<file path="src/rtl/cpu_pkg.sv">
// Shared CPU front-end types: machine word width, the fetch queue entry layout,
// and the NOP that decode substitutes for a squashed instruction.
package cpu_pkg;

    localparam int XLEN = 32;

    typedef struct packed {
        logic [XLEN-1:0] pc;
        logic [XLEN-1:0] instr;
    } fetch_entry_t;

    localparam logic [XLEN-1:0] NOP_INSTR = 32'h0000_0013;

endpackage

</file>
<file path="src/rtl/fetch_queue_mem.sv">
// DEPTH-entry register array for the fetch queue: one write port and one
// asynchronous read port. Contents are deliberately left unreset.
module fetch_queue_mem
    import cpu_pkg::*;
#(
    parameter int  DEPTH   = 4,
    parameter int  AW      = $clog2(DEPTH),
    parameter type entry_t = fetch_entry_t
) (
    input  logic          clk,
    input  logic          we,
    input  logic [AW-1:0] waddr,
    input  entry_t        wdata,
    input  logic [AW-1:0] raddr,
    output entry_t        rdata
);

    entry_t mem_q [DEPTH];

    generate
        for (genvar gi = 0; gi < DEPTH; gi++) begin : g_entry
            always_ff @(posedge clk) begin
                if (we && (waddr == AW'(gi))) begin
                    mem_q[gi] <= wdata;
                end
            end
        end
    endgenerate

    assign rdata = mem_q[raddr];

endmodule

</file>
<file path="src/rtl/fetch_queue.sv">
// Fetch-to-decode instruction queue with valid/ready handshakes and flush on
// taken branch. Define FETCH_QUEUE_BYPASS_EN for a 0-cycle path when empty.
module fetch_queue
    import cpu_pkg::*;
#(
    parameter int XLEN  = cpu_pkg::XLEN,
    parameter int DEPTH = 4
) (
    input  logic                       clk,
    input  logic                       rst,
    input  logic                       flush,
    input  logic                       in_valid,
    input  logic [XLEN-1:0]            in_pc,
    input  logic [XLEN-1:0]            in_instr,
    output logic                       in_ready,
    output logic                       out_valid,
    output logic [XLEN-1:0]            out_pc,
    output logic [XLEN-1:0]            out_instr,
    input  logic                       out_ready,
    output logic [$clog2(DEPTH+1)-1:0] count
);

    localparam int AW = $clog2(DEPTH);
    localparam int CW = $clog2(DEPTH + 1);

    typedef struct packed {
        logic [XLEN-1:0] pc;
        logic [XLEN-1:0] instr;
    } entry_t;

    logic [AW-1:0] rd_ptr_q, rd_ptr_d;
    logic [AW-1:0] wr_ptr_q, wr_ptr_d;
    logic [CW-1:0] count_q, count_d;
    logic          empty, full, bypass, push, pop;
    entry_t        wdata, rdata;

    assign empty = (count_q == '0);
    assign full  = (count_q == CW'(DEPTH));

`ifdef FETCH_QUEUE_BYPASS_EN
    assign bypass = empty && in_valid && !flush;
`else
    assign bypass = 1'b0;
`endif

    assign in_ready  = !full;
    assign out_valid = !empty || bypass;
    assign count     = count_q;

    // A bypassed entry taken by decode the same cycle never enters storage.
    assign pop  = !empty && out_ready && !flush;
    assign push = in_valid && !full && !flush && !(bypass && out_ready);

    always_comb begin
        rd_ptr_d = rd_ptr_q;
        wr_ptr_d = wr_ptr_q;
        count_d  = count_q;
        if (flush) begin
            rd_ptr_d = '0;
            wr_ptr_d = '0;
            count_d  = '0;
        end else begin
            if (push) wr_ptr_d = wr_ptr_q + AW'(1);
            if (pop)  rd_ptr_d = rd_ptr_q + AW'(1);
            case ({push, pop})
                2'b10:   count_d = count_q + CW'(1);
                2'b01:   count_d = count_q - CW'(1);
                default: count_d = count_q;
            endcase
        end
    end

    always_ff @(posedge clk or posedge rst) begin
        if (rst) begin
            rd_ptr_q <= '0;
            wr_ptr_q <= '0;
            count_q  <= '0;
        end else begin
            rd_ptr_q <= rd_ptr_d;
            wr_ptr_q <= wr_ptr_d;
            count_q  <= count_d;
        end
    end

    assign wdata.pc    = in_pc;
    assign wdata.instr = in_instr;

    fetch_queue_mem #(
        .DEPTH   (DEPTH),
        .AW      (AW),
        .entry_t (entry_t)
    ) u_mem (
        .clk   (clk),
        .we    (push),
        .waddr (wr_ptr_q),
        .wdata (wdata),
        .raddr (rd_ptr_q),
        .rdata (rdata)
    );

    always_comb begin
        out_pc    = '0;
        out_instr = '0;
        if (!empty) begin
            out_pc    = rdata.pc;
            out_instr = rdata.instr;
        end else if (bypass) begin
            out_pc    = in_pc;
            out_instr = in_instr;
        end
    end

endmodule
</file>
<file path="config.mk">
export PLATFORM = ihp-sg13g2
export DESIGN_NAME = fetch_queue
export DESIGN_NICKNAME = d
export VERILOG_FILES = /design/src/rtl/cpu_pkg.sv /design/src/rtl/fetch_queue_mem.sv /design/src/rtl/fetch_queue.sv
export SDC_FILE = /design/constraint.sdc
export NUM_CORES = 1
export LEC_CHECK = 0
export BUFFER_PORTS_ARGS = -buffer_cell sg13g2_buf_2
export CAP_MARGIN = 15
export CORE_MARGIN = 20
export CORE_UTILIZATION = 25
export DETAILED_ROUTE_END_ITERATION = 10
export PLACE_DENSITY = 0.41
export RECOVER_POWER = 100
export SLEW_MARGIN = 20
export SYNTH_ARGS = -nofsm -noshare
export SYNTH_HDL_FRONTEND = slang
export SYNTH_SLANG_ARGS = --single-unit
</file>
<file path="constraint.sdc">
create_clock -name clk -period 1.6 [get_ports clk]
set_input_delay 0 -clock clk [delete_from_list [all_inputs] [get_ports clk]]
set_output_delay 0 -clock clk [all_outputs]
set_load 0.01 [all_outputs]
</file>
<file path="ihp-sg13g2_excerpts/config.mk">
# From ihp-sg13g2/config.mk (excerpt)
# The design's config.mk overrides what is set with ?=.
export DONT_USE_CELLS += \
sg13g2_lgcp_1 \
sg13g2_sighold \
sg13g2_slgcp_1 \
sg13g2_dfrbp_2
export CORE_MARGIN ?= 17.5
export PLACE_DENSITY ?= 0.65
export MIN_ROUTING_LAYER    ?= Metal2
export MAX_ROUTING_LAYER    ?= Metal5
</file>
<file path="ihp-sg13g2_excerpts/tech.lef">
# From ihp-sg13g2/lef/sg13g2_tech.lef (excerpt)
LAYER Metal1
  TYPE ROUTING ;
  DIRECTION HORIZONTAL ;
  PITCH 0.42 ;
  WIDTH 0.16 ;
END Metal1
LAYER Metal2
  TYPE ROUTING ;
  DIRECTION VERTICAL ;
  PITCH 0.48 ;
  WIDTH 0.20 ;
END Metal2
LAYER Metal3
  TYPE ROUTING ;
  DIRECTION HORIZONTAL ;
  PITCH 0.42 ;
  WIDTH 0.20 ;
END Metal3
LAYER Metal4
  TYPE ROUTING ;
  DIRECTION VERTICAL ;
  PITCH 0.48 ;
  WIDTH 0.20 ;
END Metal4
LAYER Metal5
  TYPE ROUTING ;
  DIRECTION HORIZONTAL ;
  PITCH 0.42 ;
  WIDTH 0.20 ;
END Metal5
# From ihp-sg13g2/lef/sg13g2_stdcell.lef (excerpt)
SITE CoreSite
  CLASS CORE ;
  SIZE 0.48 BY 3.78 ;
END CoreSite
</file>
<file path="ihp-sg13g2_excerpts/setRC.tcl">
# From ihp-sg13g2/setRC.tcl (excerpt)
# Resistance in kohm and capacitance in pF, per um of wire. Final timing uses extracted values instead.
set_layer_rc -layer Metal2 -resistance 2.53519E-03 -capacitance 1.69121E-04
set_layer_rc -layer Metal3 -resistance 1.54329E-03 -capacitance 1.82832E-04
set_layer_rc -layer Metal4 -resistance 6.31424E-04 -capacitance 1.66454E-04
set_layer_rc -layer Metal5 -resistance 6.84051E-04 -capacitance 8.57431E-05
set_wire_rc -signal -resistance 2.07259E-03 -capacitance 1.73072E-04
set_wire_rc -clock -resistance 2.48603E-03 -capacitance 1.44812E-04
</file>
<file path="ihp-sg13g2_excerpts/cells.lib">
/* Parts of the Liberty data used for synthesis and timing (excerpt, values as in the source).
   Cells: for some kinds of gate, the type with the most instances after synthesis of run 1. Some
   cells of the worst setup path after synthesis of run 1 are included. Some of that path's arcs
   have their delay table, with only the index points near the path's slews and loads. Of an arc's
   conditions, only those that set its delay on the path are kept. The other tables are samples, cut
   to their first index points. Everything else is left out. */
/* ihp-sg13g2/lib/sg13g2_stdcell_typ_1p20V_25C.lib */
library (sg13g2_stdcell_typ_1p20V_25C) {
  delay_model : table_lookup;
  capacitive_load_unit (1,pf);
  leakage_power_unit : "1pW";
  time_unit : "1ns";
  voltage_unit : "1V";
  nom_temperature : 25;
  nom_voltage : 1.2;
  operating_conditions (sg13g2_stdcell_typ_1p20V_25C) {
    process : 1;
    temperature : 25;
    voltage : 1.2;
  }
  lu_table_template (TIMING_DELAY_7x7ds1) {
    variable_1 : input_net_transition;
    variable_2 : total_output_net_capacitance;
  }
  power_lut_template (passive_POWER_7x1ds1) {
    variable_1 : input_transition_time;
  }
  cell (sg13g2_a21oi_2) {
    area : 14.5152;
    pin (Y) {
      direction : "output";
      function : "!((A1*A2)+B1)";
      max_capacitance : 0.6;
      timing () {
        related_pin : "A2";
        timing_sense : negative_unate;
        timing_type : combinational;
        cell_rise (TIMING_DELAY_7x7ds1) {
          index_1 ("0.0186, 0.0966");
          index_2 ("0.001, 0.0468");
          values ( \
            "0.0509954, 0.185723", \
            "0.0785486, 0.218856" \
          );
        }
      }
    }
    pin (A1) {
      direction : "input";
      capacitance : 0.00581304;
    }
    pin (A2) {
      direction : "input";
      capacitance : 0.00608028;
    }
    pin (B1) {
      direction : "input";
      capacitance : 0.00564011;
    }
  }
  cell (sg13g2_and2_1) {
    area : 9.072;
    cell_leakage_power : 137.61;
    pin (X) {
      direction : "output";
      function : "(A*B)";
      max_capacitance : 0.3;
    }
    pin (A) {
      direction : "input";
      capacitance : 0.00254256;
    }
    pin (B) {
      direction : "input";
      capacitance : 0.00253612;
    }
  }
  cell (sg13g2_and4_2) {
    area : 16.3296;
    pin (X) {
      direction : "output";
      function : "(A*B*C*D)";
      max_capacitance : 0.6;
      timing () {
        related_pin : "D";
        timing_sense : positive_unate;
        timing_type : combinational;
        cell_rise (TIMING_DELAY_7x7ds1) {
          index_1 ("0.0966, 0.174");
          index_2 ("0.001, 0.0468");
          values ( \
            "0.1966, 0.295924", \
            "0.218312, 0.318436" \
          );
        }
      }
    }
    pin (A) {
      direction : "input";
      capacitance : 0.00237367;
    }
    pin (B) {
      direction : "input";
      capacitance : 0.00249258;
    }
    pin (C) {
      direction : "input";
      capacitance : 0.00249039;
    }
    pin (D) {
      direction : "input";
      capacitance : 0.0024971;
    }
  }
  cell (sg13g2_buf_16) {
    area : 45.36;
    cell_leakage_power : 1385.39;
    pin (X) {
      direction : "output";
      function : "A";
      max_capacitance : 4.8;
      timing () {
        related_pin : "A";
        timing_sense : positive_unate;
        timing_type : combinational;
        cell_rise (TIMING_DELAY_7x7ds1) {
          index_1 ("0.0186, 0.0966, 0.174, 0.3294");
          index_2 ("0.001, 0.3744");
          values ( \
            "0.0559696, 0.129942", \
            "0.09361, 0.168776", \
            "0.118026, 0.195208", \
            "0.153532, 0.234971" \
          );
        }
      }
    }
    pin (A) {
      direction : "input";
      capacitance : 0.0170499;
    }
  }
  cell (sg13g2_dfrbpq_1) {
    area : 48.9888;
    cell_leakage_power : 510.516;
    pin (Q) {
      direction : "output";
      function : "IQ";
      max_capacitance : 0.3;
      timing () {
        related_pin : "CLK";
        timing_sense : non_unate;
        timing_type : rising_edge;
        cell_rise (TIMING_DELAY_7x7ds1) {
          index_1 ("0.0186, 0.0966, 0.174");
          index_2 ("0.001, 0.0234, 0.039, 0.0648");
          values ( \
            "0.156312, 0.221556, 0.264872, 0.336742", \
            "0.193883, 0.259702, 0.303134, 0.374646", \
            "0.219552, 0.28525, 0.328671, 0.400172" \
          );
        }
      }
    }
    pin (CLK) {
      direction : "input";
      capacitance : 0.00276968;
      internal_power () {
        rise_power (passive_POWER_7x1ds1) {
          index_1 ("0.0186, 0.0966");
          values ( \
            "0.0110468, 0.0106605" \
          );
        }
      }
    }
    pin (D) {
      direction : "input";
      capacitance : 0.00141962;
    }
    pin (RESET_B) {
      direction : "input";
      capacitance : 0.00508666;
    }
    ff (IQ,IQN) {
      clear : "RESET_B'";
      clocked_on : "CLK";
      next_state : "D";
    }
  }
  cell (sg13g2_mux2_1) {
    area : 18.144;
    cell_leakage_power : 246.339;
    pin (X) {
      direction : "output";
      function : "(!S*A0)+(S*A1)";
      max_capacitance : 0.3;
      timing () {
        related_pin : "S";
        timing_sense : negative_unate;
        timing_type : combinational;
        when : "(A0 * !A1)";
        cell_fall (TIMING_DELAY_7x7ds1) {
          index_1 ("0.0186, 0.0966, 0.174");
          index_2 ("0.001, 0.0234, 0.039");
          values ( \
            "0.138607, 0.204684, 0.240811", \
            "0.171992, 0.237997, 0.274246", \
            "0.193266, 0.259153, 0.295551" \
          );
        }
      }
    }
    pin (A0) {
      direction : "input";
      capacitance : 0.00278055;
    }
    pin (A1) {
      direction : "input";
      capacitance : 0.00288461;
    }
    pin (S) {
      direction : "input";
      capacitance : 0.00505031;
    }
  }
  cell (sg13g2_nor2_2) {
    area : 10.8864;
    pin (Y) {
      direction : "output";
      function : "!(A+B)";
      max_capacitance : 0.3;
      timing () {
        related_pin : "A";
        timing_sense : negative_unate;
        timing_type : combinational;
        cell_fall (TIMING_DELAY_7x7ds1) {
          index_1 ("0.0186, 0.0966");
          index_2 ("0.001, 0.0234, 0.039");
          values ( \
            "0.0236448, 0.0508169, 0.0683908", \
            "0.0488899, 0.091966, 0.11369" \
          );
        }
      }
    }
    pin (A) {
      direction : "input";
      capacitance : 0.00580332;
    }
    pin (B) {
      direction : "input";
      capacitance : 0.00560432;
    }
  }
}
</file>
Word level (Yosys, flattened, before mapping)
Memories as Yosys holds them, arrays and structs flattened.
Index checks and enable logic that the tools add are counted.
{"block": "word_totals", "reg_bits": 7, "latchBits": 0, "ramBits": 256, "romBits": 0, "input_bits": 69, "wordCells": 58, "mem_count": 1}
{"memory": "u_mem.mem_q", "words": 4, "width": 64, "rd": 1, "rd_clocked_by_memory_dff": 0, "write_ports": 1, "line": "fetch_queue_mem.sv:18", "rtl": "entry_t mem_q [DEPTH];"}
{"block": "classes", "n_addsub": 4, "mul": 0, "div": 0, "n_lt_le_gt_ge": 0, "eq_ne": 6, "shift": 0, "muxes": 25, "bitwise": 0, "n_reduce_logical": 19}
{"op": "64-bit two-way mux", "count": 3}
{"op": "64-bit OR reduction", "count": 3}
{"op": "32-bit two-way mux", "count": 2}
{"op": "2-bit two-way mux", "count": 7}
{"op": "1-bit two-way mux", "count": 11}
{"op": "1-bit logical AND", "count": 8}
{"op": "2-bit == test (second input constant)", "count": 3}
{"op": "3-bit case mux with 2 select lines", "count": 1}
{"op": "2-bit by 1-bit adder with 2-bit output (second input constant)", "count": 2}
{"op": "2-bit by 1-bit == test with 1-bit output (second input constant)", "count": 2}
{"op": "2-bit nonzero test", "count": 2}
{"op": "3-bit by 1-bit adder with 3-bit output (second input constant)", "count": 1}
{"op": "3-bit == test (second input constant)", "count": 1}
{"op": "1-bit zero test", "count": 3}
{"op": "3-bit zero test", "count": 1}
{"op": "3-bit two-way mux", "count": 1}
{"op": "3-bit nonzero test", "count": 1}
{"op": "3-bit by 1-bit subtractor with 3-bit output (second input constant)", "count": 1}
{"op": "2-bit zero test", "count": 1}

Depth between registers and ports, before layout
Gate-level depths: netlist of run 1.
{"block": "logic_depth", "ltp_word": 11, "mapped_depth": 8, "mapped_depth_nobuf": 4}

Modules after synthesis
A second synthesis of run 1 with hierarchy kept.
{"block": "hier_totals", "hier_cells": 753, "area_unflattened_um2": 22540.3}
{"mod": "fetch_queue_mem", "instances": 1, "cells_each": 625, "area_each_um2": 20981.7}
{"mod": "fetch_queue", "instances": 1, "cells_each": 128, "area_each_um2": 1558.6}

Worst setup path after synthesis of run 1
No wires, ideal clock.
{"block": "synth_path", "path_kind": "register to register", "startpoint": "register count_q[1], in the netlist count[1]", "endpoint": "memory u_mem.mem_q[3][10] (netlist bit)", "setup_ns": 0.122, "t_arrival_ns": 1.037, "required_ns": 1.478, "slack_ns": 0.441, "stages_incl_launch_ff": 8, "period_less_slack_ns": 1.159, "cell_sequence": "dfrbpq_1 > buf_16 > nor2_2 > a21oi_2 > and4_2 > buf_16 > buf_16 > mux2_1"}
{"block": "synth_between", "elab_chain_cells": 11}
{"element": "start, declared", "line": "fetch_queue.sv:33", "rtl": "logic [CW-1:0] count_q, count_d;"}
{"element": "start signal, assigned", "line": "fetch_queue.sv:81", "rtl": "count_q <= count_d;"}
{"element": "3-bit == test (*)", "line": "fetch_queue.sv:38", "rtl": "assign full = (count_q == CW'(DEPTH));"}
{"element": "1-bit zero test (*)", "line": "fetch_queue.sv:52", "rtl": "assign push = in_valid && !full && !flush && !(bypass && out_ready);"}
{"element": "1-bit logical AND (*) (2 in series)", "line": "fetch_queue.sv:52"}
{"element": "1-bit logical AND", "line": "fetch_queue_mem.sv:23", "rtl": "if (we && (waddr == AW'(gi))) begin"}
{"element": "1-bit two-way mux", "line": "fetch_queue_mem.sv:23"}
{"element": "1-bit two-way mux (implied by the code)", "line": "fetch_queue_mem.sv:24", "rtl": "mem_q[gi] <= wdata;"}
{"element": "64-bit OR reduction (no source line)"}
{"element": "2-bit two-way mux (no source line) / 1-bit two-way mux (equally long branches) (3 in series)"}
{"element": "end, declared", "line": "fetch_queue_mem.sv:18"}
Every way passes the cells marked *; elsewhere a longest branch is shown, timed or not.

Worst setup path in the final report of run 1
{"block": "layout_path", "startpoint": "register rd_ptr_q[0]", "endpoint": "output out_pc[15]"}
{"block": "layout_between", "elab_chain_cells": 2}
{"element": "start, declared", "line": "fetch_queue.sv:31", "rtl": "logic [AW-1:0] rd_ptr_q, rd_ptr_d;"}
{"element": "start signal, assigned", "line": "fetch_queue.sv:79", "rtl": "rd_ptr_q <= rd_ptr_d;"}
{"element": "memory read 4 x 64 bit"}
{"element": "32-bit two-way mux", "line": "fetch_queue.sv:104", "rtl": "if (!empty) begin"}
{"element": "end, declared", "line": "fetch_queue.sv:17", "rtl": "output logic [XLEN-1:0] out_pc,"}
Every way passes these cells.

Cells and area after synthesis of run 1, for the excerpt's cell types
{"cell": "dfrbpq_1", "count": 263, "area_um2": 12884.1}
{"cell": "mux2_1", "count": 253, "area_um2": 4590.4}
{"cell": "and2_1", "count": 65, "area_um2": 589.7}
{"cell": "buf_16", "count": 20, "area_um2": 907.2}
{"cell": "and4_2", "count": 1, "area_um2": 16.3}
{"cell": "a21oi_2", "count": 1, "area_um2": 14.5}
{"cell": "nor2_2", "count": 1, "area_um2": 10.9}
{"cell": "other types (23)", "count": 147, "area_um2": 3425.6}
{"cell": "total", "count": 751, "area_um2": 22438.7}

Slew, load and delay along the worst setup path after synthesis of run 1
No wires, ideal clock.
{"block": "synth_path_start", "path_kind": "register to register", "launch_clk_at_ns": 0.0000}
{"cell": "dfrbpq_1", "arc": "CLK to Q", "edge_in_out": "rise to rise", "input_transition_ns": 0.0000, "load_cap_pF": 0.0273, "cell_delay_ns": 0.2234, "out_arrival_ns": 0.2234}
{"cell": "buf_16", "arc": "A to X", "edge_in_out": "rise to rise", "input_transition_ns": 0.1189, "load_cap_pF": 0.0279, "cell_delay_ns": 0.1061, "out_arrival_ns": 0.3295}
{"cell": "nor2_2", "arc": "A to Y", "edge_in_out": "rise to fall", "input_transition_ns": 0.0257, "load_cap_pF": 0.0088, "cell_delay_ns": 0.0360, "out_arrival_ns": 0.3654}
{"cell": "a21oi_2", "arc": "A2 to Y", "edge_in_out": "fall to rise", "input_transition_ns": 0.0260, "load_cap_pF": 0.0195, "cell_delay_ns": 0.1083, "out_arrival_ns": 0.4737}
{"cell": "and4_2", "arc": "D to X", "edge_in_out": "rise to rise", "input_transition_ns": 0.1062, "load_cap_pF": 0.0173, "cell_delay_ns": 0.2347, "out_arrival_ns": 0.7085}
{"cell": "buf_16", "arc": "A to X", "edge_in_out": "rise to rise", "input_transition_ns": 0.0701, "load_cap_pF": 0.1244, "cell_delay_ns": 0.1055, "out_arrival_ns": 0.8140}
{"cell": "buf_16", "arc": "A to X", "edge_in_out": "rise to rise", "input_transition_ns": 0.0463, "load_cap_pF": 0.0510, "cell_delay_ns": 0.0793, "out_arrival_ns": 0.8933}
{"cell": "mux2_1", "arc": "S to X", "edge_in_out": "rise to fall", "input_transition_ns": 0.0278, "load_cap_pF": 0.0014, "cell_delay_ns": 0.1438, "out_arrival_ns": 1.0371}
{"block": "synth_path_end", "t_arrival_ns": 1.0371, "required_ns": 1.4784, "slack_ns": 0.4413}

==> reports/results.ini, run 1 <==
[final_layout]
diodes=0
layout_commonest_cell=dfrbpq_1
final_cell_mix=263 x dfrbpq_1, 256 x tiehi, 253 x mux2_1, 116 x buf_1, 106 x buf_2
instances_no_fill=1293
multi_input_area_mm2=0.00809
area_growth_pct=25.2
utilization=0.319
drive_above_1_share=0.131
final_nets=1356
fill_cells=5601
seq_area_mm2=0.0129

[synth]
synth_top_area_cell=dfrbpq_1
yosysSeqAreaShare=0.574
ys.flop_type=dfrbpq_1
syn_inst=751
synth_area_per_cell_um2=29.9
synth_warnings=1
synth_top_area_share=0.574
ys_types=30
ys_ff_latch=263
synth_area_leaders=dfrbpq_1 57%, mux2_1 20%, mux4_1 11%
syn_area_mm2=0.0224

[detailed_routing]
dr.pass1.iters=4
vias_per_cell=5.38
drt_iter0_markers=197
drtAntennaViolNets=0
drt_wl_total_um=42900
vias=6954
drt-wirelength-per-cell_um=33.2
drcViolationCount=0

[clock_network]
clock_latency_ns=0.27
cts_tree=done
cts_buffers=42
cts_max_level=3
clockBufferDepth=3
clk_pin_slew_ns=0.02
cts_setup_buffers=0
clkSinkCount=263
clock_tree.root_cell=buf_16

[worst_setup_path]
crit_path_start_kind=flip-flop
cp_top_family=buffers and inverters
worstPathMaxFanout=8
cp.required_ns=1.60
cp_num_buf_inv=2
cp_slowest_stage_delay_ns=0.42
end_kind=output port
cp.arrival_ns=1.46
cpMaxStageDelayCell=buf_1
path_cells=buf_1 > mux4_1 > and2_1 > buf_2
critPathKind=flip-flop to output port

[power_and_ir_drop]
ir_drop_mv=7.36
p_leak_uw=3.95
powerDensity_mw_per_mm2=740
switching_share=0.169
p_sw_uw=3510
p_comb_frac=0.114
sequentialPowerShare=0.568
clkPwrFrac=0.318
p_int_uw=17300

[job]
maxCapViolCount=0

[global_route]
grt_overflow_total=0
grtUsageTotal=0.0486
grt_pass1_wl_um=63000
grt_antenna_before_repair=0
grt_max_degree=9
grt_pass1_vias=8135

[worst_hold_path]
hp-class=primary input to flip-flop

[die]
die-area_mm2=0.115
num_rows=78
ios=138
core_mm2=0.0882
die_w_um=340
start_util=0.254
die_h_um=340
tap_cells=0

[timing]
finalHoldViolations=0
fin_crit_sh=0.912
setup_viol=0
fin_setup_tns_ns=0
tightestPinTransition_ns=0.479
fin_crit_ns=1.46
fin_skew_ns=0.00535
drv_fanout=0
setup_slack_ns=0.140
rsz0062_at_grt=false
clock.fmax_mhz=685
maxSlewViolCount=0
holdWs_ns=0.0638
slew_headroom=0.809

[placed_design]
dp_cells=1178
place_ws_ns=0.222
dp_hpwl_um=31700
port_buffers=137
routabilityCongestion=0.517

[run_status]
outcome=finished, final reports clean

sequential cells by signal (all words and copies together) (netlist names):
name         flops
rd_ptr_q         2
u_mem.mem_q    256
count            3
wr_ptr_q         2
logic make-up (layout without fill, tap and decap cells):
kind of cell / Yosys count / count (layout) / share of synthesized area
flops: 263 / 263 / 0.574
other cells: 1 / 256 / 0.000323
mux: 321 / 321 / 0.317
simple gates: 94 / 94 / 0.0387
xor+xnor: 3 / 3 / 0.00194
buf+inv: 62 / 349 / 0.0645
compound gates: 7 / 7 / 0.00356
metrics by stage:
step	total power (uW)	instance area (um2)
after CTS	21100	28200
after floorplan	13500	24300
final	20800	28100
after detailed placement	14300	24900
after global placement	14300	24900
after global routing	21600	28100
cell type report:
cell class / instances / area share
flip-flops and latches: 263 / 0.459
multi-input cells: 425 / 0.288
clock buffers: 49 / 0.0791
clock inverters: 1 / 0.000194
repair buffers: 295 / 0.107
inverters: 4 / 0.000775
tie cells: 256 / 0.0661
what timing repair did:
| item | 4_1_cts | 5_1_grt |
|---|---|---|
| hold buffers | 65 | 0 |
| endpoints found under the setup margin | 0 | 1 |
| endpoints found under the hold margin | 257 | 0 |
| resized for setup | 0 | 1 |
per-layer routing:
layer	up-vias	routed length, um	GRT usage
Metal5	-	0	0
Metal4	0	117	0
Metal3	15	20900	0.0867
Metal2	3088	21900	0.109
Metal1	3851	-	-
power groups by stage:
stage          Combinational (uW)  Clock, uW  Sequential [uW]
2_1_floorplan                1860          0            11700
3_3_place_gp                 2340          0            11900
3_5_place_dp                 2340          0            11900
4_1_cts                      2470       6760            11900
5_1_grt                      2620       6990            12000
6_report                     2370       6610            11800
cells in the mapped netlist (3+ instances only):
cell type,count
dfrbpq_1,263
mux2_1,253
and2_1,65
mux4_1,64
buf_16,20
buf_1,11
buf_8,10
buf_4,9
buf_2,8
nor2_1,7
nor2b_1,5
inv_1,4
mux2_2,4
nand2_1,4
a21oi_1,3
nand3_1,3
final timing paths:
path,startpoint,to,slack (ns),cells after the start
hold reg to reg,u_mem.mem_q[1][13],u_mem.mem_q[1][13],0.31,1
hold / removal,in_valid,count[0],0.06,4
max in group asynchronous,rst,wr_ptr_q[1],1.45,2
setup reg to reg,count[1],u_mem.mem_q[2][26],0.14,6
min in group asynchronous,rst,count[0],0.13,2
setup / recovery,rd_ptr_q[0],out_pc[15],0.14,4
worst min-delay path: stages:
cell     delay, ns
buf_2         0.08
o21ai_1       0.08
or3_1         0.08
a21oi_1       0.05
Power figures use the tool's default switching activity.
==> inputs of run 2 (changes only) <==
--- a/config.mk
+++ b/config.mk
@@ -15,4 +15,5 @@
 export SLEW_MARGIN = 20
 export SYNTH_ARGS = -nofsm -noshare
 export SYNTH_HDL_FRONTEND = slang
+export SYNTH_HIERARCHICAL = 1
 export SYNTH_SLANG_ARGS = --single-unit
==> run 2 against run 1 <==
Net effect:
- fmax is 1.9% lower
- die area is 0.40% higher
- highest routed layer unchanged
- synthesized area is 0.45% higher
- worst hold slack worse by 0.0084 ns
- final cell count is 0.39% higher
==> reports/results.ini, run 2 <==
[run_status]
outcome=finished, final reports clean  ; unchanged

[detailed_routing]
dr.pass1.iters=4  ; unchanged
drtAntennaViolNets=0  ; unchanged
vias=7084  ; was 6954
drt-wirelength-per-cell_um=32.8  ; was 33.2 um
drt_iter0_markers=154  ; was 197
vias_per_cell=5.46  ; was 5.38
drt_wl_total_um=42600  ; was 42900 um
drcViolationCount=0  ; unchanged

[global_route]
grt_max_degree=9  ; unchanged
grt_pass1_wl_um=63300  ; was 63000 um
grtUsageTotal=0.0483  ; was 0.0486
grt_overflow_total=0  ; unchanged
grt_pass1_vias=8257  ; was 8135
grt_antenna_before_repair=0  ; unchanged

[die]
start_util=0.255  ; was 0.254
ios=138  ; unchanged
die_h_um=340  ; about the same
die-area_mm2=0.116  ; was 0.115 mm2
num_rows=78  ; unchanged
die_w_um=340  ; about the same
tap_cells=0  ; unchanged
core_mm2=0.0885  ; was 0.0882 mm2

[timing]
fin_crit_sh=0.930  ; was 0.912
finalHoldViolations=0  ; unchanged
fin_crit_ns=1.49  ; was 1.46 ns
fin_skew_ns=0.00372  ; was 0.00535 ns
tightestPinTransition_ns=0.296  ; was 0.479 ns
maxSlewViolCount=0  ; unchanged
holdWs_ns=0.0554  ; was 0.0638 ns
fin_setup_tns_ns=0  ; unchanged
slew_headroom=0.882  ; was 0.809
rsz0062_at_grt=false  ; unchanged
drv_fanout=0  ; unchanged
clock.fmax_mhz=672  ; was 685 MHz
setup_viol=0  ; unchanged

[worst_setup_path]
reg2reg_slack_ns=0.11  ; was 0.14 ns
worstPathMaxFanout=7  ; was 8
cp.arrival_ns=1.64  ; was 1.46 ns
r2r_end=u_mem/mem_q[3][56]  ; was u_mem.mem_q[2][26]
end_kind=flip-flop  ; was output port
r2r_start=count[0]  ; was count[1]
crit_path_start_kind=flip-flop  ; unchanged
reg2reg_depth=8  ; was 6
cp.required_ns=1.75  ; was 1.60 ns
critPathKind=flip-flop to flip-flop  ; was flip-flop to output port

[final_layout]
final_nets=1361  ; was 1356
drive_above_1_share=0.136  ; was 0.131
regMostFlops=u_mem/mem_q  ; was u_mem.mem_q
largest_reg_flops=256  ; unchanged
layout_commonest_cell=dfrbpq_1  ; unchanged
fill_cells=5605  ; was 5601
diodes=0  ; unchanged
area_growth_pct=25.1  ; was 25.2%
final_cell_mix=263 x dfrbpq_1, 258 x mux2_1, 256 x tiehi, 112 x buf_2, 105 x buf_1  ; was 263 x dfrbpq_1, 256 x tiehi, 253 x mux2_1, 116 x buf_1, 106 x buf_2

[worst_hold_path]
hp-class=primary input to flip-flop  ; unchanged
hold_depth=4  ; unchanged
hold_end=wr_ptr_q[0]  ; was count[0]
hp-start=in_valid  ; unchanged

[power_and_ir_drop]
switching_share=0.169  ; about the same
p_comb_frac=0.113  ; was 0.114
ir_drop_mv=6.31  ; was 7.36 mV
clkPwrFrac=0.320  ; was 0.318
powerDensity_mw_per_mm2=733  ; was 740 mW/mm2
p_int_uw=17200  ; was 17300 uW
p_sw_uw=3500  ; was 3510 uW
sequentialPowerShare=0.567  ; was 0.568
p_leak_uw=3.97  ; was 3.95 uW

[job]
maxCapViolCount=0  ; unchanged

[synth]
post-synth-top-count-cell=dfrbpq_1  ; unchanged
synth_area_per_cell_um2=29.9  ; about the same
synth_top_area_cell=dfrbpq_1  ; unchanged
yosysSeqAreaShare=0.572  ; was 0.574
synth_commonest_cells=263 x dfrbpq_1, 258 x mux2_1, 65 x and2_1, 64 x mux4_1, 21 x buf_8  ; was 263 x dfrbpq_1, 253 x mux2_1, 65 x and2_1, 64 x mux4_1, 20 x buf_16
syn_area_mm2=0.0225  ; was 0.0224 mm2
syn_inst=753  ; was 751
synth_top_area_share=0.572  ; was 0.574
synth_warnings=4  ; was 1
ys_types=28  ; was 30
synth_area_leaders=dfrbpq_1 57%, mux2_1 21%, mux4_1 11%  ; was dfrbpq_1 57%, mux2_1 20%, mux4_1 11%
ys_ff_latch=263  ; unchanged
ys.flop_type=dfrbpq_1  ; unchanged

[clock_network]
cts_tree=done  ; unchanged
clkSinkCount=263  ; unchanged
clockBufferDepth=3  ; unchanged
cts_max_level=3  ; unchanged
clock_latency_ns=0.27  ; about the same
clock_tree.root_cell=buf_16  ; unchanged
clk_pin_slew_ns=0.03  ; was 0.02 ns
cts_buffers=42  ; unchanged

[placed_design]
port_buffers=137  ; unchanged
dp_hpwl_um=31200  ; was 31700 um
routabilityCongestion=0.501  ; was 0.517

run 2: cell types whose count changed after synthesis, moves of 3 or more:
cell      before  now
a21oi_1        3    6
buf_1         11    1
buf_4          9    4
buf_8         10   21
mux2_1       253  258
mux2_2         4    0
nand3b_1       1    4
nor2_1         7    4
nor3_2         0    3
run 2: cells by family (layout without fill, tap and decap cells):
group                  Yosys count  count (layout)  share of synthesized area
buffers and inverters           59             349                     0.0667
other                            1             256                   0.000322
flip-flops                     263             263                      0.572
multiplexers                   322             322                      0.316
AND/OR/NAND/NOR                 99              99                     0.0416
AO/OA/AOI/OAI                    9               9                    0.00386
run 2: final cells by class:
cell class,count,area (um2),share of cell area
multi-input cells,430,8140,0.289
flip-flops and latches,263,12900,0.457
tie cells,256,1860,0.0659
repair buffers,293,3040,0.108
clock buffers,49,2220,0.0788
clock inverters,1,5.44,0.000193
inverters,6,49.0,0.00174
run 2: power by group through the flow:
stage | sequential, uW | clock (uW) | combinational [uW]
2_1_floorplan | 11600 | 0 | 1850
3_3_place_gp | 11800 | 0 | 2310
3_5_place_dp | 11800 | 0 | 2310
4_1_cts | 11800 | 6740 | 2430
5_1_grt | 11900 | 6990 | 2580
6_report | 11700 | 6620 | 2330
run 2: worst max-delay path: stages, from the launching register on:
cell      delay, ns
dfrbpq_1       0.20
nor2_1         0.05
a21oi_1        0.11
nor2b_1        0.22
nand3_1        0.12
buf_4          0.11
buf_1          0.20
buf_2          0.20
mux2_1         0.16
run 2: through the flow:
step           area [um2]   util  power, uW  instances  setup WS [ns]
2_1_floorplan       24400      -      13400       1008          0.279
3_3_place_gp        25000  0.283      14100       1181         0.0294
3_5_place_dp        25000  0.283      14100       1181         0.0469
4_1_cts             28300  0.320      20900       1297         0.0370
5_1_grt             28200  0.319      21400       1298       0.000700
6_report            28200  0.319      20700       1298          0.112
run 2: worst max-delay path by stage:
stage	from	endpoint	slack (ns)	cells past startpoint
floorplan	count[0]	u_mem/mem_q[0][0]	0.28	8
global placement	count[0]	u_mem/mem_q[3][4]	0.03	7
detailed placement	count[0]	u_mem/mem_q[3][57]	0.05	7
CTS	count[0]	u_mem/mem_q[3][60]	0.04	7
global route	count[0]	u_mem/mem_q[3][56]	0.0007	8
finish	count[0]	u_mem/mem_q[3][56]	0.11	8
run 2: metal layers:
layer | up-vias | wire, um | global-route usage
Metal1 | 3868 | - | -
Metal2 | 3203 | 21100 | 0.105
Metal3 | 13 | 21400 | 0.0890
Metal4 | 0 | 95 | 0
Metal5 | - | 0 | 0
run 2: repair_timing:
item,CTS,global route
setup buffers,0,1
endpoints found under the hold margin,258,0
hold buffers,66,0
gates resized for setup,0,1
setup endpoints to repair,0,34
==> inputs of run 3 (changes only) <==
--- a/config.mk
+++ b/config.mk
@@ -9,6 +9,7 @@
 export CAP_MARGIN = 15
 export CORE_MARGIN = 20
 export CORE_UTILIZATION = 25
+export CTS_BUF_LIST = sg13g2_buf_2
 export DETAILED_ROUTE_END_ITERATION = 10
 export PLACE_DENSITY = 0.41
 export RECOVER_POWER = 100
==> run 3 against run 2 <==
Net effect:
- the flow now finishes with violations (fanout limit)
- fmax decreased by 5.7%
- sequential share of layout area decreased by 1.0 points
- global-route usage increased by 0.31 points
- register-to-register slack got worse by 0.09 ns
- worst setup slack got worse by 0.090 ns
- sequential cell count unchanged
- critical path type unchanged
- critical endpoint is now u_mem/mem_q[0][10]
- largest cell class unchanged
==> reports/results.ini, run 3 (synthesis gave the netlist of run 2 again) <==
[timing]
tightestPinTransition_ns=0.331  ; was 0.296 ns
maxSlewViolCount=0  ; unchanged
rsz0062_at_grt=true  ; was false
fin_crit_sh=0.986  ; was 0.930
setup_slack_ns=0.0218  ; was 0.112 ns
slew_headroom=0.868  ; was 0.882
clock.fmax_mhz=634  ; was 672 MHz
fin_skew_ns=0.0308  ; was 0.00372 ns
drv_fanout=1  ; was 0
fin_crit_ns=1.58  ; was 1.49 ns
setup_viol=0  ; unchanged
finalHoldViolations=0  ; unchanged

[final_layout]
drive_above_1_share=0.210  ; was 0.136
largest_reg_flops=256  ; unchanged
regMostFlops=u_mem/mem_q  ; unchanged
area_growth_pct=28.0  ; was 25.1%
final_cell_mix=260 x dfrbpq_1, 258 x mux2_1, 256 x buf_2, 256 x tiehi, 134 x dlygate4sd3_1  ; was 263 x dfrbpq_1, 258 x mux2_1, 256 x tiehi, 112 x buf_2, 105 x buf_1
instances_no_fill=1455  ; was 1298
final_nets=1487  ; was 1361
fill_cells=5659  ; was 5605
diodes=0  ; unchanged
layout_commonest_cell=dfrbpq_1  ; unchanged

[power_and_ir_drop]
p_sw_uw=3230  ; was 3500 uW
switching_share=0.186  ; was 0.169
sequentialPowerShare=0.671  ; was 0.567
powerDensity_mw_per_mm2=602  ; was 733 mW/mm2
p_comb_frac=0.150  ; was 0.113
p_leak_uw=3.91  ; was 3.97 uW
finalPower_uw=17400  ; was 20700 uW
ir_drop_mv=4.70  ; was 6.31 mV
clkPwrFrac=0.179  ; was 0.320
p_int_uw=14100  ; was 17200 uW

[clock_network]
cts_buffers=88  ; was 42
clk_pin_slew_ns=0.05  ; was 0.03 ns
cts_max_level=4  ; was 3
clkSinkCount=263  ; unchanged
clock_latency_ns=0.62  ; was 0.27 ns
cts_tree=done  ; unchanged
clock_tree.root_cell=buf_2  ; was buf_16
clockBufferDepth=3  ; unchanged

[worst_hold_path]
hp-class=primary input to flip-flop  ; unchanged
hp-start=out_ready  ; was in_valid
hold_depth=5  ; was 4
hold_end=count[0]  ; was wr_ptr_q[0]

[die]
die_h_um=340  ; unchanged
core_mm2=0.0885  ; unchanged
start_util=0.255  ; unchanged
ios=138  ; unchanged
num_rows=78  ; unchanged
die_w_um=340  ; unchanged
die-area_mm2=0.116  ; unchanged
tap_cells=0  ; unchanged

[global_route]
grt_pass1_wl_um=66500  ; was 63300 um
grt_overflow_total=0  ; unchanged
grt_pass1_vias=8926  ; was 8257
grt_antenna_before_repair=1  ; was 0
grtUsageTotal=0.0514  ; was 0.0483
grt_max_degree=17  ; was 9

[worst_setup_path]
reg2reg_slack_ns=0.02  ; was 0.11 ns
startpoint=count[0]  ; unchanged
cp.arrival_ns=2.06  ; was 1.64 ns
reg2reg_depth=8  ; unchanged
worstPathMaxFanout=7  ; unchanged
critPathKind=flip-flop to flip-flop  ; unchanged
cpMaxStageDelayCell=buf_1  ; was nor2b_1
path_cells=nor2_1 > a21oi_1 > nor2b_1 > inv_4 > nor3_1 > buf_1 > buf_2 > mux2_1  ; was nor2_1 > a21oi_1 > nor2b_1 > nand3_1 > buf_4 > buf_1 > buf_2 > mux2_1
cp.required_ns=2.08  ; was 1.75 ns
r2r_end=u_mem/mem_q[0][10]  ; was u_mem/mem_q[3][56]
crit_path_start_kind=flip-flop  ; unchanged
r2r_start=count[0]  ; unchanged
cp_slowest_stage_delay_ns=0.28  ; was 0.22 ns
end_kind=flip-flop  ; unchanged

[placed_design]
port_buffers=137  ; unchanged
place_ws_ns=0.0469  ; unchanged
routabilityCongestion=0.501  ; unchanged
dp_cells=1181  ; unchanged
dp_hpwl_um=31200  ; unchanged

[detailed_routing]
drcViolationCount=0  ; unchanged
dr_wl_metal4_um=118  ; was 95 um
vias_per_cell=5.19  ; was 5.46
drt_wl_total_um=44400  ; was 42600 um
dr.pass1.iters=4  ; unchanged
vias=7558  ; was 7084
drtAntennaViolNets=0  ; unchanged
drt_iter0_markers=196  ; was 154
metal2_length_um=22200  ; was 21100 um
drt-wirelength-per-cell_um=30.5  ; was 32.8 um
wl_metal3_um=22000  ; was 21400 um

[job]
maxCapViolCount=0  ; unchanged

[run_status]
outcome=finished, violations left  ; was finished, final reports clean
violations=fanout limit

run 3: cell count changes in the layout (fill, tap and decap cells not counted), moves of 10 or more:
cell           change
buf_1             -58
buf_16            -41
buf_2            +144
buf_8             +15
dlygate4sd3_1     +68
inv_1             +20
inv_2             +10
run 3: routing by layer:
metal   global-route usage  vias up  part of all wire
Metal1                   -     4131                 -
Metal2               0.114     3407              0.50
Metal3              0.0936       18              0.50
Metal4                   0        2            0.0027
Metal5                   0        -           0.00032
run 3: layout make-up:
class	instances	area (um2)	area share
Sequential cell	263	12900	0.447
Inverter	6	45.4	0.00157
Timing Repair Buffer	373	4870	0.169
Clock buffer	97	880	0.0305
Tie cell	256	1860	0.0644
Multi-Input combinational cell	430	8130	0.282
Clock inverter	30	180	0.00623
run 3: how the worst max path moves through the flow:
stage | end | slack, ns
final | u_mem/mem_q[0][10] | 0.02
after global routing | u_mem/mem_q[0][46] | -0.14
after CTS | out_instr[28] | 0.00008
after detailed placement | u_mem/mem_q[3][57] | 0.05
after global placement | u_mem/mem_q[3][4] | 0.03
after floorplan | u_mem/mem_q[0][0] | 0.28
run 3: critical path: cells and delay by family, from the launching register on:
family,cells,cell delay (ns)
buf+inv,3,0.53
flops,1,0.21
simple gates,3,0.44
mux,1,0.17
compound gates,1,0.11
run 3: repair_timing:
item / in CTS / in global routing
hold buffers: 134 / 0
setup buffers: 3 / 10
resized for setup: 42 / 22
endpoints found under the setup margin: 65 / 77
pin swaps: 1 / 3
endpoints found under the hold margin: 270 / 0
run 3: through the flow:
stage          cell area (um2)   util  hold WS [ns]  TNS [ns]
6_report                 28900  0.326         0.110         0
3_5_place_dp             25000  0.283         0.222         0
2_1_floorplan            24400      -         0.129         0
3_3_place_gp             25000  0.283         0.223         0
5_1_grt                  28900  0.326       0.00209    -14.76
4_1_cts                  28500  0.323        0.0473         0
run 3: power by group through the flow:
stage | Sequential (uW) | Clock [uW] | Combinational, uW
after global placement | 11800 | 0 | 2310
final | 11700 | 3110 | 2600
after global routing | 11800 | 3560 | 2860
after floorplan | 11600 | 0 | 1850
after detailed placement | 11800 | 0 | 2310
after CTS | 11700 | 3200 | 2580
